### config.mk
export PLATFORM = asap7
export DESIGN_NAME = step_clock_gen
export DESIGN_NICKNAME = d
export VERILOG_FILES = /design/src/rtl/step_clock_pkg.sv /design/src/rtl/key_debounce.sv /design/src/rtl/step_clock_gen.sv
export SDC_FILE = /design/constraint.sdc
export NUM_CORES = 1
export LEC_CHECK = 0
export BUFFER_PORTS_ARGS = -buffer_cell BUFx2_ASAP7_75t_R
export CORE_MARGIN = 1
export CORE_UTILIZATION = 40
export CORNER = TC
export CTS_CLUSTER_DIAMETER = 40
export CTS_CLUSTER_SIZE = 16
export DETAILED_ROUTE_END_ITERATION = 6
export PLACE_DENSITY = 0.64
export SETUP_SLACK_MARGIN = 2.0
export SYNTH_ARGS = -nofsm -noshare
export SYNTH_HDL_FRONTEND = slang
export SYNTH_SLANG_ARGS = --single-unit
### constraint.sdc
# times in ps, capacitances in fF
create_clock -name fastclk -period 270 [get_ports fastclk]
set_input_delay 13.5 -clock fastclk [delete_from_list [all_inputs] [get_ports fastclk]]
set_output_delay 13.5 -clock fastclk [all_outputs]
set_load 2 [all_outputs]
### src/rtl/step_clock_pkg.sv
// Shared definitions for the CPU clock-step and reset sequencer:
// FSM state encoding, default timing constants and a width helper.
package step_clock_pkg;

   typedef enum logic [2:0] {
      HOLD_HI,
      HOLD_LO,
      IDLE,
      HIGH,
      LOW
   } state_e;

   localparam int unsigned DIV_DEF        = 8;
   localparam int unsigned DEB_CYCLES_DEF = 4;
   localparam int unsigned RST_CYCLES_DEF = 2;
   localparam int unsigned CNT_W_DEF      = 16;

   // Counter width able to hold 0..n-1, never less than one bit.
   function automatic int unsigned cnt_w(input int unsigned n);
      return (n <= 2) ? 1 : $clog2(n);
   endfunction

endpackage

### src/rtl/key_debounce.sv
// Push-button conditioner: 2-flop synchronizer, debounce counter and press pulse.
// Ports: clk_i, rst_ni (async, active-low), key_i (raw, active-low),
//   press_o (one-cycle pulse on the debounced 1->0 edge).
module key_debounce
   import step_clock_pkg::*;
#(
   parameter int unsigned DEB_CYCLES = DEB_CYCLES_DEF
) (
   input  logic clk_i,
   input  logic rst_ni,
   input  logic key_i,
   output logic press_o
);

   localparam int unsigned DW = cnt_w(DEB_CYCLES);
   localparam logic [DW-1:0] DEB_LAST = DW'(DEB_CYCLES - 1);

   logic          sync1_q;
   logic          sync2_q;
   logic          level_q;
   logic          level_d;
   logic          press_q;
   logic          press_d;
   logic [DW-1:0] cnt_q;
   logic [DW-1:0] cnt_d;

   // Counter tracks consecutive samples differing from the accepted level;
   // any agreeing sample restarts it.
   always_comb begin
      level_d = level_q;
      press_d = 1'b0;
      cnt_d   = '0;
      if (sync2_q != level_q) begin
         if (cnt_q == DEB_LAST) begin
            level_d = sync2_q;
            press_d = ~sync2_q;
         end else begin
            cnt_d = cnt_q + DW'(1);
         end
      end
   end

   always_ff @(posedge clk_i or negedge rst_ni) begin
      if (!rst_ni) begin
         sync1_q <= 1'b1;
         sync2_q <= 1'b1;
         level_q <= 1'b1;
         press_q <= 1'b0;
         cnt_q   <= '0;
      end else begin
         sync1_q <= key_i;
         sync2_q <= sync1_q;
         level_q <= level_d;
         press_q <= press_d;
         cnt_q   <= cnt_d;
      end
   end

   assign press_o = press_q;

endmodule

### src/rtl/step_clock_gen.sv
// Slow CPU clock and reset sequencer: reset-hold periods, single-step, free-run.
// Ports: fastclk, rst (async, active-low), KEY (raw, active-low), run_mode;
//   cpu_clk, cpu_rst, busy, cycle_count. Macro STEP_CYCLE_COUNT_EN builds the counter.
module step_clock_gen
   import step_clock_pkg::*;
#(
   parameter int unsigned DIV        = DIV_DEF,
   parameter int unsigned DEB_CYCLES = DEB_CYCLES_DEF,
   parameter int unsigned RST_CYCLES = RST_CYCLES_DEF,
   parameter int unsigned CNT_W      = CNT_W_DEF
) (
   input  logic             fastclk,
   input  logic             rst,
   input  logic             KEY,
   input  logic             run_mode,
   output logic             cpu_clk,
   output logic             cpu_rst,
   output logic             busy,
   output logic [CNT_W-1:0] cycle_count
);

   localparam int unsigned HALF = DIV / 2;
   localparam int unsigned PW   = cnt_w(HALF);
   localparam int unsigned RW   = cnt_w(RST_CYCLES + 1);
   localparam logic [PW-1:0] PH_LAST = PW'(HALF - 1);
   localparam logic [RW-1:0] RP_LAST = RW'(RST_CYCLES);

   state_e        state_q;
   state_e        state_d;
   logic [PW-1:0] ph_q;
   logic [PW-1:0] ph_d;
   logic [RW-1:0] rp_q;
   logic [RW-1:0] rp_d;
   logic          clk_q;
   logic          clk_d;
   logic          rstn_q;
   logic          rstn_d;
   logic          busy_q;
   logic          busy_d;
   logic          press;
   logic          ph_end;

   key_debounce #(
      .DEB_CYCLES(DEB_CYCLES)
   ) u_key (
      .clk_i  (fastclk),
      .rst_ni (rst),
      .key_i  (KEY),
      .press_o(press)
   );

   assign ph_end = (ph_q == PH_LAST);

   always_comb begin
      state_d = state_q;
      ph_d    = '0;
      rp_d    = rp_q;
      clk_d   = clk_q;
      rstn_d  = rstn_q;
      unique case (state_q)
         HOLD_LO: begin
            if (!ph_end) begin
               ph_d = ph_q + PW'(1);
            end else if (rp_q == RP_LAST) begin
               state_d = IDLE;
               clk_d   = 1'b0;
               rstn_d  = 1'b1;
            end else begin
               state_d = HOLD_HI;
               clk_d   = 1'b1;
               rp_d    = rp_q + RW'(1);
            end
         end
         HOLD_HI: begin
            if (!ph_end) begin
               ph_d = ph_q + PW'(1);
            end else begin
               state_d = HOLD_LO;
               clk_d   = 1'b0;
            end
         end
         IDLE: begin
            clk_d = 1'b0;
            // Presses arriving in any other state are simply dropped.
            if (run_mode || press) begin
               state_d = HIGH;
               clk_d   = 1'b1;
            end
         end
         HIGH: begin
            if (!ph_end) begin
               ph_d = ph_q + PW'(1);
            end else begin
               state_d = LOW;
               clk_d   = 1'b0;
            end
         end
         LOW: begin
            if (!ph_end) begin
               ph_d = ph_q + PW'(1);
            end else if (run_mode) begin
               state_d = HIGH;
               clk_d   = 1'b1;
            end else begin
               state_d = IDLE;
            end
         end
         default: begin
            state_d = HOLD_LO;
            clk_d   = 1'b0;
         end
      endcase
      busy_d = (state_d == HOLD_HI) || (state_d == HOLD_LO) ||
               (((state_d == HIGH) || (state_d == LOW)) && !run_mode);
   end

   always_ff @(posedge fastclk or negedge rst) begin
      if (!rst) begin
         state_q <= HOLD_LO;
         ph_q    <= '0;
         rp_q    <= '0;
         clk_q   <= 1'b0;
         rstn_q  <= 1'b0;
         busy_q  <= 1'b0;
      end else begin
         state_q <= state_d;
         ph_q    <= ph_d;
         rp_q    <= rp_d;
         clk_q   <= clk_d;
         rstn_q  <= rstn_d;
         busy_q  <= busy_d;
      end
   end

   assign cpu_clk = clk_q;
   assign cpu_rst = rstn_q;
   assign busy    = busy_q;

`ifdef STEP_CYCLE_COUNT_EN
   logic [CNT_W-1:0] cnt_q;
   logic [CNT_W-1:0] cnt_d;
   logic             cnt_inc;

   // Counts every HIGH entry, i.e. each cpu_clk rising edge after reset-hold.
   assign cnt_inc = (state_d == HIGH) && (state_q != HIGH);
   assign cnt_d   = cnt_inc ? cnt_q + CNT_W'(1) : cnt_q;

   always_ff @(posedge fastclk or negedge rst) begin
      if (!rst) begin
         cnt_q <= '0;
      end else begin
         cnt_q <= cnt_d;
      end
   end

   assign cycle_count = cnt_q;
`else
   assign cycle_count = '0;
`endif

endmodule

Word-level counts from Yosys, hierarchy flattened
Index checks and enable logic that the tools add are counted.
Widths: inputs -> output; s select.
- flip-flop bits (word level): 16
- output and inout bits: 19
- bits of input ports: 4
- logic and storage cells: 66
- muxes and demuxes: 21
- bitwise logic cells: 2
- $add $sub $neg: 3
- reduce and logical (&&, ||, !) cells: 14
- equality and inequality tests: 15
- operator list (operator ; number):
    $mux 3 ; 5
    $pmux 3 s5 ; 1
    $mux 2 ; 5
    $eq 3x2->1 const B ; 3
    $mux 1 ; 9
    $add 2x1->2 const B ; 3
    $eq 2x2->1 const B ; 3
    $eq 3x1->1 const B ; 2
    $eq 3x3->1 const B ; 2
    $logic_not 3->1 ; 2
    $ne 2x2->1 const B ; 3
    $reduce_and 3->1 ; 2
    $logic_or 1x1->1 ; 4
    $pmux 1 s4 ; 1
    $reduce_and 4->1 ; 1
    $reduce_or 4->1 ; 1
    $ne 2x1->1 const B ; 1
    $not 1->1 ; 2
    $reduce_and 2->1 ; 1
    $reduce_or 2->1 ; 1
    $logic_and 1x1->1 ; 1
    $logic_not 1->1 ; 1
    $ne 1x1->1 ; 1

Logic depth before layout (Yosys ltp)
- word-level depth: 8
- mapped depth: 7
- mapped depth without buffers: 6

Modules after synthesis
From an unflattened synthesis, not the netlist that was laid out.
- cell total of the unflattened synthesis: 92
- area total of the unflattened synthesis: 12.685 um^2
- modules (own cells, without submodules) (module ; sequential area each (um^2) ; instances ; area an instance (um^2) ; cells each):
    step_clock_gen ; 3.791 ; 1 ; 9.302 ; 74
    key_debounce ; 2.274 ; 1 ; 3.383 ; 18

Worst setup path before layout
No wires, ideal clock.
- kind: register -> register
- start point: register ph_q[0]
- end point: register busy_q, in the netlist busy
- period minus slack after synthesis: 248.6 ps
- stages on the path, launching flop included: 8
- arrival time: 222.4 ps
- buffers on the path: 1
- slack: 21.4 ps
- library setup time: 26.2 ps
- cells stage by stage: DFFASRHQNx1 > NOR2x2 > AND4x2 > AO32x1 > AO21x2 > BUFx6f > OA21x2 > OAI22x1
- cells in the longest elaborated chain, start to end: 7
- elaborated cells between the ends (all ways): 14
- classes of those cells: eq/ne: 4; mux: 5; reduce/logical: 5
- RTL lines (what ; line ; source):
    from (decl) ; step_clock_gen.sv:30 ; logic [PW-1:0] ph_q;
    from (signal assigned) ; step_clock_gen.sv:127 ; ph_q <= ph_d;
    $eq 2x2->1 * ; step_clock_gen.sv:52 ; assign ph_end = (ph_q == PH_LAST);
    $mux 3 (on tied branches) ; - ;
    $pmux 3 s5 * ; step_clock_gen.sv:60 ; unique case (state_q)
    named net state_d[1] ; step_clock_gen.sv:29 ; state_e state_d;
    $eq 3x2->1 / $eq 3x3->1 (equally long branches) ; step_clock_gen.sv:114 ; (((state_d == HIGH) || (state_d == LOW)) && !run_mode);
    $logic_or 1x1->1 ; step_clock_gen.sv:114 ;
    $logic_and 1x1->1 ; step_clock_gen.sv:114 ;
    $logic_or 1x1->1 * ; step_clock_gen.sv:113 ; busy_d = (state_d == HOLD_HI) || (state_d == HOLD_LO) ||
    named net busy_d ; step_clock_gen.sv:39 ; logic busy_d;
    to (signal assigned) ; step_clock_gen.sv:131 ; busy_q <= busy_d;
    to (decl) ; step_clock_gen.sv:38 ; logic busy_q;
The timed path passes the listed nets; every way through them passes the cells marked *.
A chain may end at the register's enable or synchronous reset.

Worst setup path in the final report
- start point: register ph_q[0]
- end point: register busy_q, in the netlist busy
- cells in the longest elaborated chain, start to end: 7
- elaborated cells between the ends (all ways): 14
- classes of those cells: eq/ne: 4; mux: 5; reduce/logical: 5
- RTL lines (what ; line):
    $eq 2x2->1 * ; step_clock_gen.sv:52
    $mux 3 (on tied branches) ; -
    $pmux 3 s5 * ; step_clock_gen.sv:60
    $eq 3x2->1 / $eq 3x3->1 (equally long branches) ; step_clock_gen.sv:114
    $logic_or 1x1->1 ; step_clock_gen.sv:114
    $logic_and 1x1->1 ; step_clock_gen.sv:114
    $logic_or 1x1->1 * ; step_clock_gen.sv:113
    named net busy_d ; step_clock_gen.sv:39
Marked as above.

==> impl_metrics.toml <==
[logic_synthesis]
synthCells = 90
synthDistinctLibCells = 24
seq_area_frac_synth_pct = 48.8
yosys.area.top_type = "DFFASRHQNx1"
ys_async_sr_fraction_pct = 100
synth_top_flop_cell = "DFFASRHQNx1"
netlist_area_um2 = 12.4
synth_warnings = 1
synth_top_area_share_pct = 48.8
synth.area.top_cells = "DFFASRHQNx1, BUFx2, AND2x2"
ys_ff_latch = 16
syn_area_per_cell_um2 = 0.138

[sta]
finalSetupTns_ps = 0
tightest_slew_ps = 72.2
setup_violations = 0
timing_hold_violations_final = 0
slew_violations = 0
finClkSkew_ps = 4.43
timing.final.crit_period_ps = 249
holdWs_ps = 3.13
fin_crit_sh_pct = 92.2
max_freq_ghz = 4.02
rsz0062_at_grt = "no"
slew-limit-headroom_pct = 77.4

[setup_path]
cp_max_fo = 6
start_kind = "register"
slowest_stage = "DFFASRHQNx1"
critPathRequiredTime_ps = 295
crit_arrival_ps = 273
crit_chain = "NOR2x2 -> AND4x2 -> AO32x1 -> AO21x2 -> OA21x2 -> OAI22x1"
slowest_delay_ps = 76
crit_path_end_kind = "register"
critPathKind = "reg -> reg"

[cells_and_area]
syn2layout_area_growth_pct = 21.3
fillers = 162
multiInputGateArea_um2 = 4.32
layout.nets = 127
utilization_pct = 50.7
fin_cells = 162
antenna_cells = 0
regArea_um2 = 6.07
drive_gt1_share_pct = 33.6

[grt]
grtUsageTotal_pct = 4.16
grt_pass1_wl_um = 315
grt_max_degree = 16
grt_pass1_vias = 719
gr-total-overflow = 0

[placement]
gp_congestion = 0.458
place_inst = 149
io_buffers = 6
place_hpwl_um = 143

[die]
core_um2 = 29.7
pin_count = 23
start_util_pct = 41.8
design.die.area_um2 = 57.4
std_cell_rows = 20
dieWidth_um = 7.58
die_h_um = 7.58

[run_status]
status = "finished, final reports clean"

[clocking]
cts_resized = 0
cts_root_buf = "BUFx2"
h-tree-depth = 1
cts.sinks = 16
cts_tree = "done"
cts_max_path_buffers = 2
cts_setup_buffers = 0
cts_buffers = 3
clkLatencyLatePin_ps = 44
ctsHoldBuffers = 9
path_clk_slew_ps = 30

[pwr]
power_density_nw_per_um2 = 19300
ir_drop_mv = 8.42
p_leak_nw = 9.15
p_total_mw = 0.292

[hold_path]
worstHoldPathType = "in -> async"

[drt]
wl_per_cell_um = 1.15
wl_um = 187
drc = 0
viasPerCell = 4.70
ant_nets = 0
vias = 762
drtIter0Drc = 35
detail_route.first_pass.iterations = 2

[run]
drv_cap = 0
cells in the final DEF (no fill, tap or decap), types with 2 or more instances in the layout:
cell type	n
OR3x1	2
OA21x2	3
AO21x1	4
XOR2x2	3
TIELOx1	16
OA211x2	2
INVx1	13
BUFx2	18
OAI21x1	3
DFFASRHQNx1	16
AND2x2	8
TIEHIx1	16
NAND2x1	2
NOR2x1	4
AND3x1	3
power breakdown:
group | total, mW | switching [mW] | internal, mW
Combinational | 0.133 | 0.0598 | 0.0736
Sequential | 0.112 | 0.0199 | 0.0926
Clock | 0.0459 | 0.0221 | 0.0238
Total | 0.292 | 0.102 | 0.190
critical path, delay by kind of cell, from the launching register on:
family	cells	cell delay [ps]
AO/OA/AOI/OAI	4	95
flip-flops	1	76
AND/OR/NAND/NOR	2	57
per-layer routing:
metal	track usage, %	wire length [µm]	vias up
M4	1.50	18	17
M2	9.59	71	405
M3	7.55	88	41
M1	-	-	299
M6	0	0	0
M7	0	0	-
M5	1.89	9	0
Yosys cell counts (all sizes together) (2+ instances only):
| library cell | n |
|---|---|
| AND2 | 8 |
| AND3 | 3 |
| AO21 | 5 |
| BUF | 18 |
| DFFASRHQN | 16 |
| INV | 13 |
| NAND2 | 2 |
| NOR2 | 5 |
| OA21 | 3 |
| OA211 | 2 |
| OAI21 | 3 |
| OR3 | 2 |
| XOR2 | 3 |
kinds of logic after synthesis:
group | after synthesis | synth area share, %
xor gates and xnor gates | 4 | 5.16
and+or+nand+nor | 21 | 15.5
AOI/OAI and AO/OA | 16 | 14.1
buffers and inverters | 31 | 15.8
other | 2 | 0.703
DFF | 16 | 48.8
state kept, by name (all words and copies together) (netlist names):
| register | count |
|---|---|
| busy | 1 |
| cpu_clk | 1 |
| cpu_rst | 1 |
| ph_q | 2 |
| rp_q | 2 |
| state_q | 3 |
| u_key.cnt_q | 2 |
| u_key.level_q | 1 |
| u_key.press_o | 1 |
| u_key.sync1_q | 1 |
| u_key.sync2_q | 1 |
area by class of cell:
| class | instances | area share (%) |
|---|---|---|
| Clock buffer | 4 | 2.61 |
| Sequential cell | 16 | 40.2 |
| Multi-Input combinational cell | 41 | 28.6 |
| Inverter | 13 | 3.77 |
| Tie cell | 32 | 9.28 |
| Timing Repair Buffer | 16 | 7.83 |
| Tap cell | 40 | 7.73 |
through the flow:
stage	setup slack, ps	cell area (µm²)
6_report	21.1	15.1
2_1_floorplan	21.4	13.7
3_3_place_gp	24.9	14.0
5_1_grt	14.2	15.1
3_5_place_dp	22.7	14.0
4_1_cts	22.1	15.1
path summary, 6_finish.rpt:
| check | start | endpoint | slack (ps) | depth (start not counted) |
|---|---|---|---|---|
| worst max-delay path | ph_q[0]$_DFF_PN0_ | busy$_DFF_PN0_ | 21 | 6 |
| worst min-delay path | rst | u_key.level_q$_DFFE_PN1P_ | 3 | 4 |
| worst max register to register | ph_q[0]$_DFF_PN0_ | busy$_DFF_PN0_ | 21 | 6 |
| worst min register to register | u_key.sync1_q$_DFF_PN1_ | u_key.sync2_q$_DFF_PN1_ | 47 | 1 |
| max in group asynchronous | rst | state_q[0]$_DFF_PN1_ | 183 | 5 |
| min in group fastclk | run_mode | busy$_DFF_PN0_ | 13 | 4 |
No activity file was read; power rests on OpenSTA's default activity.
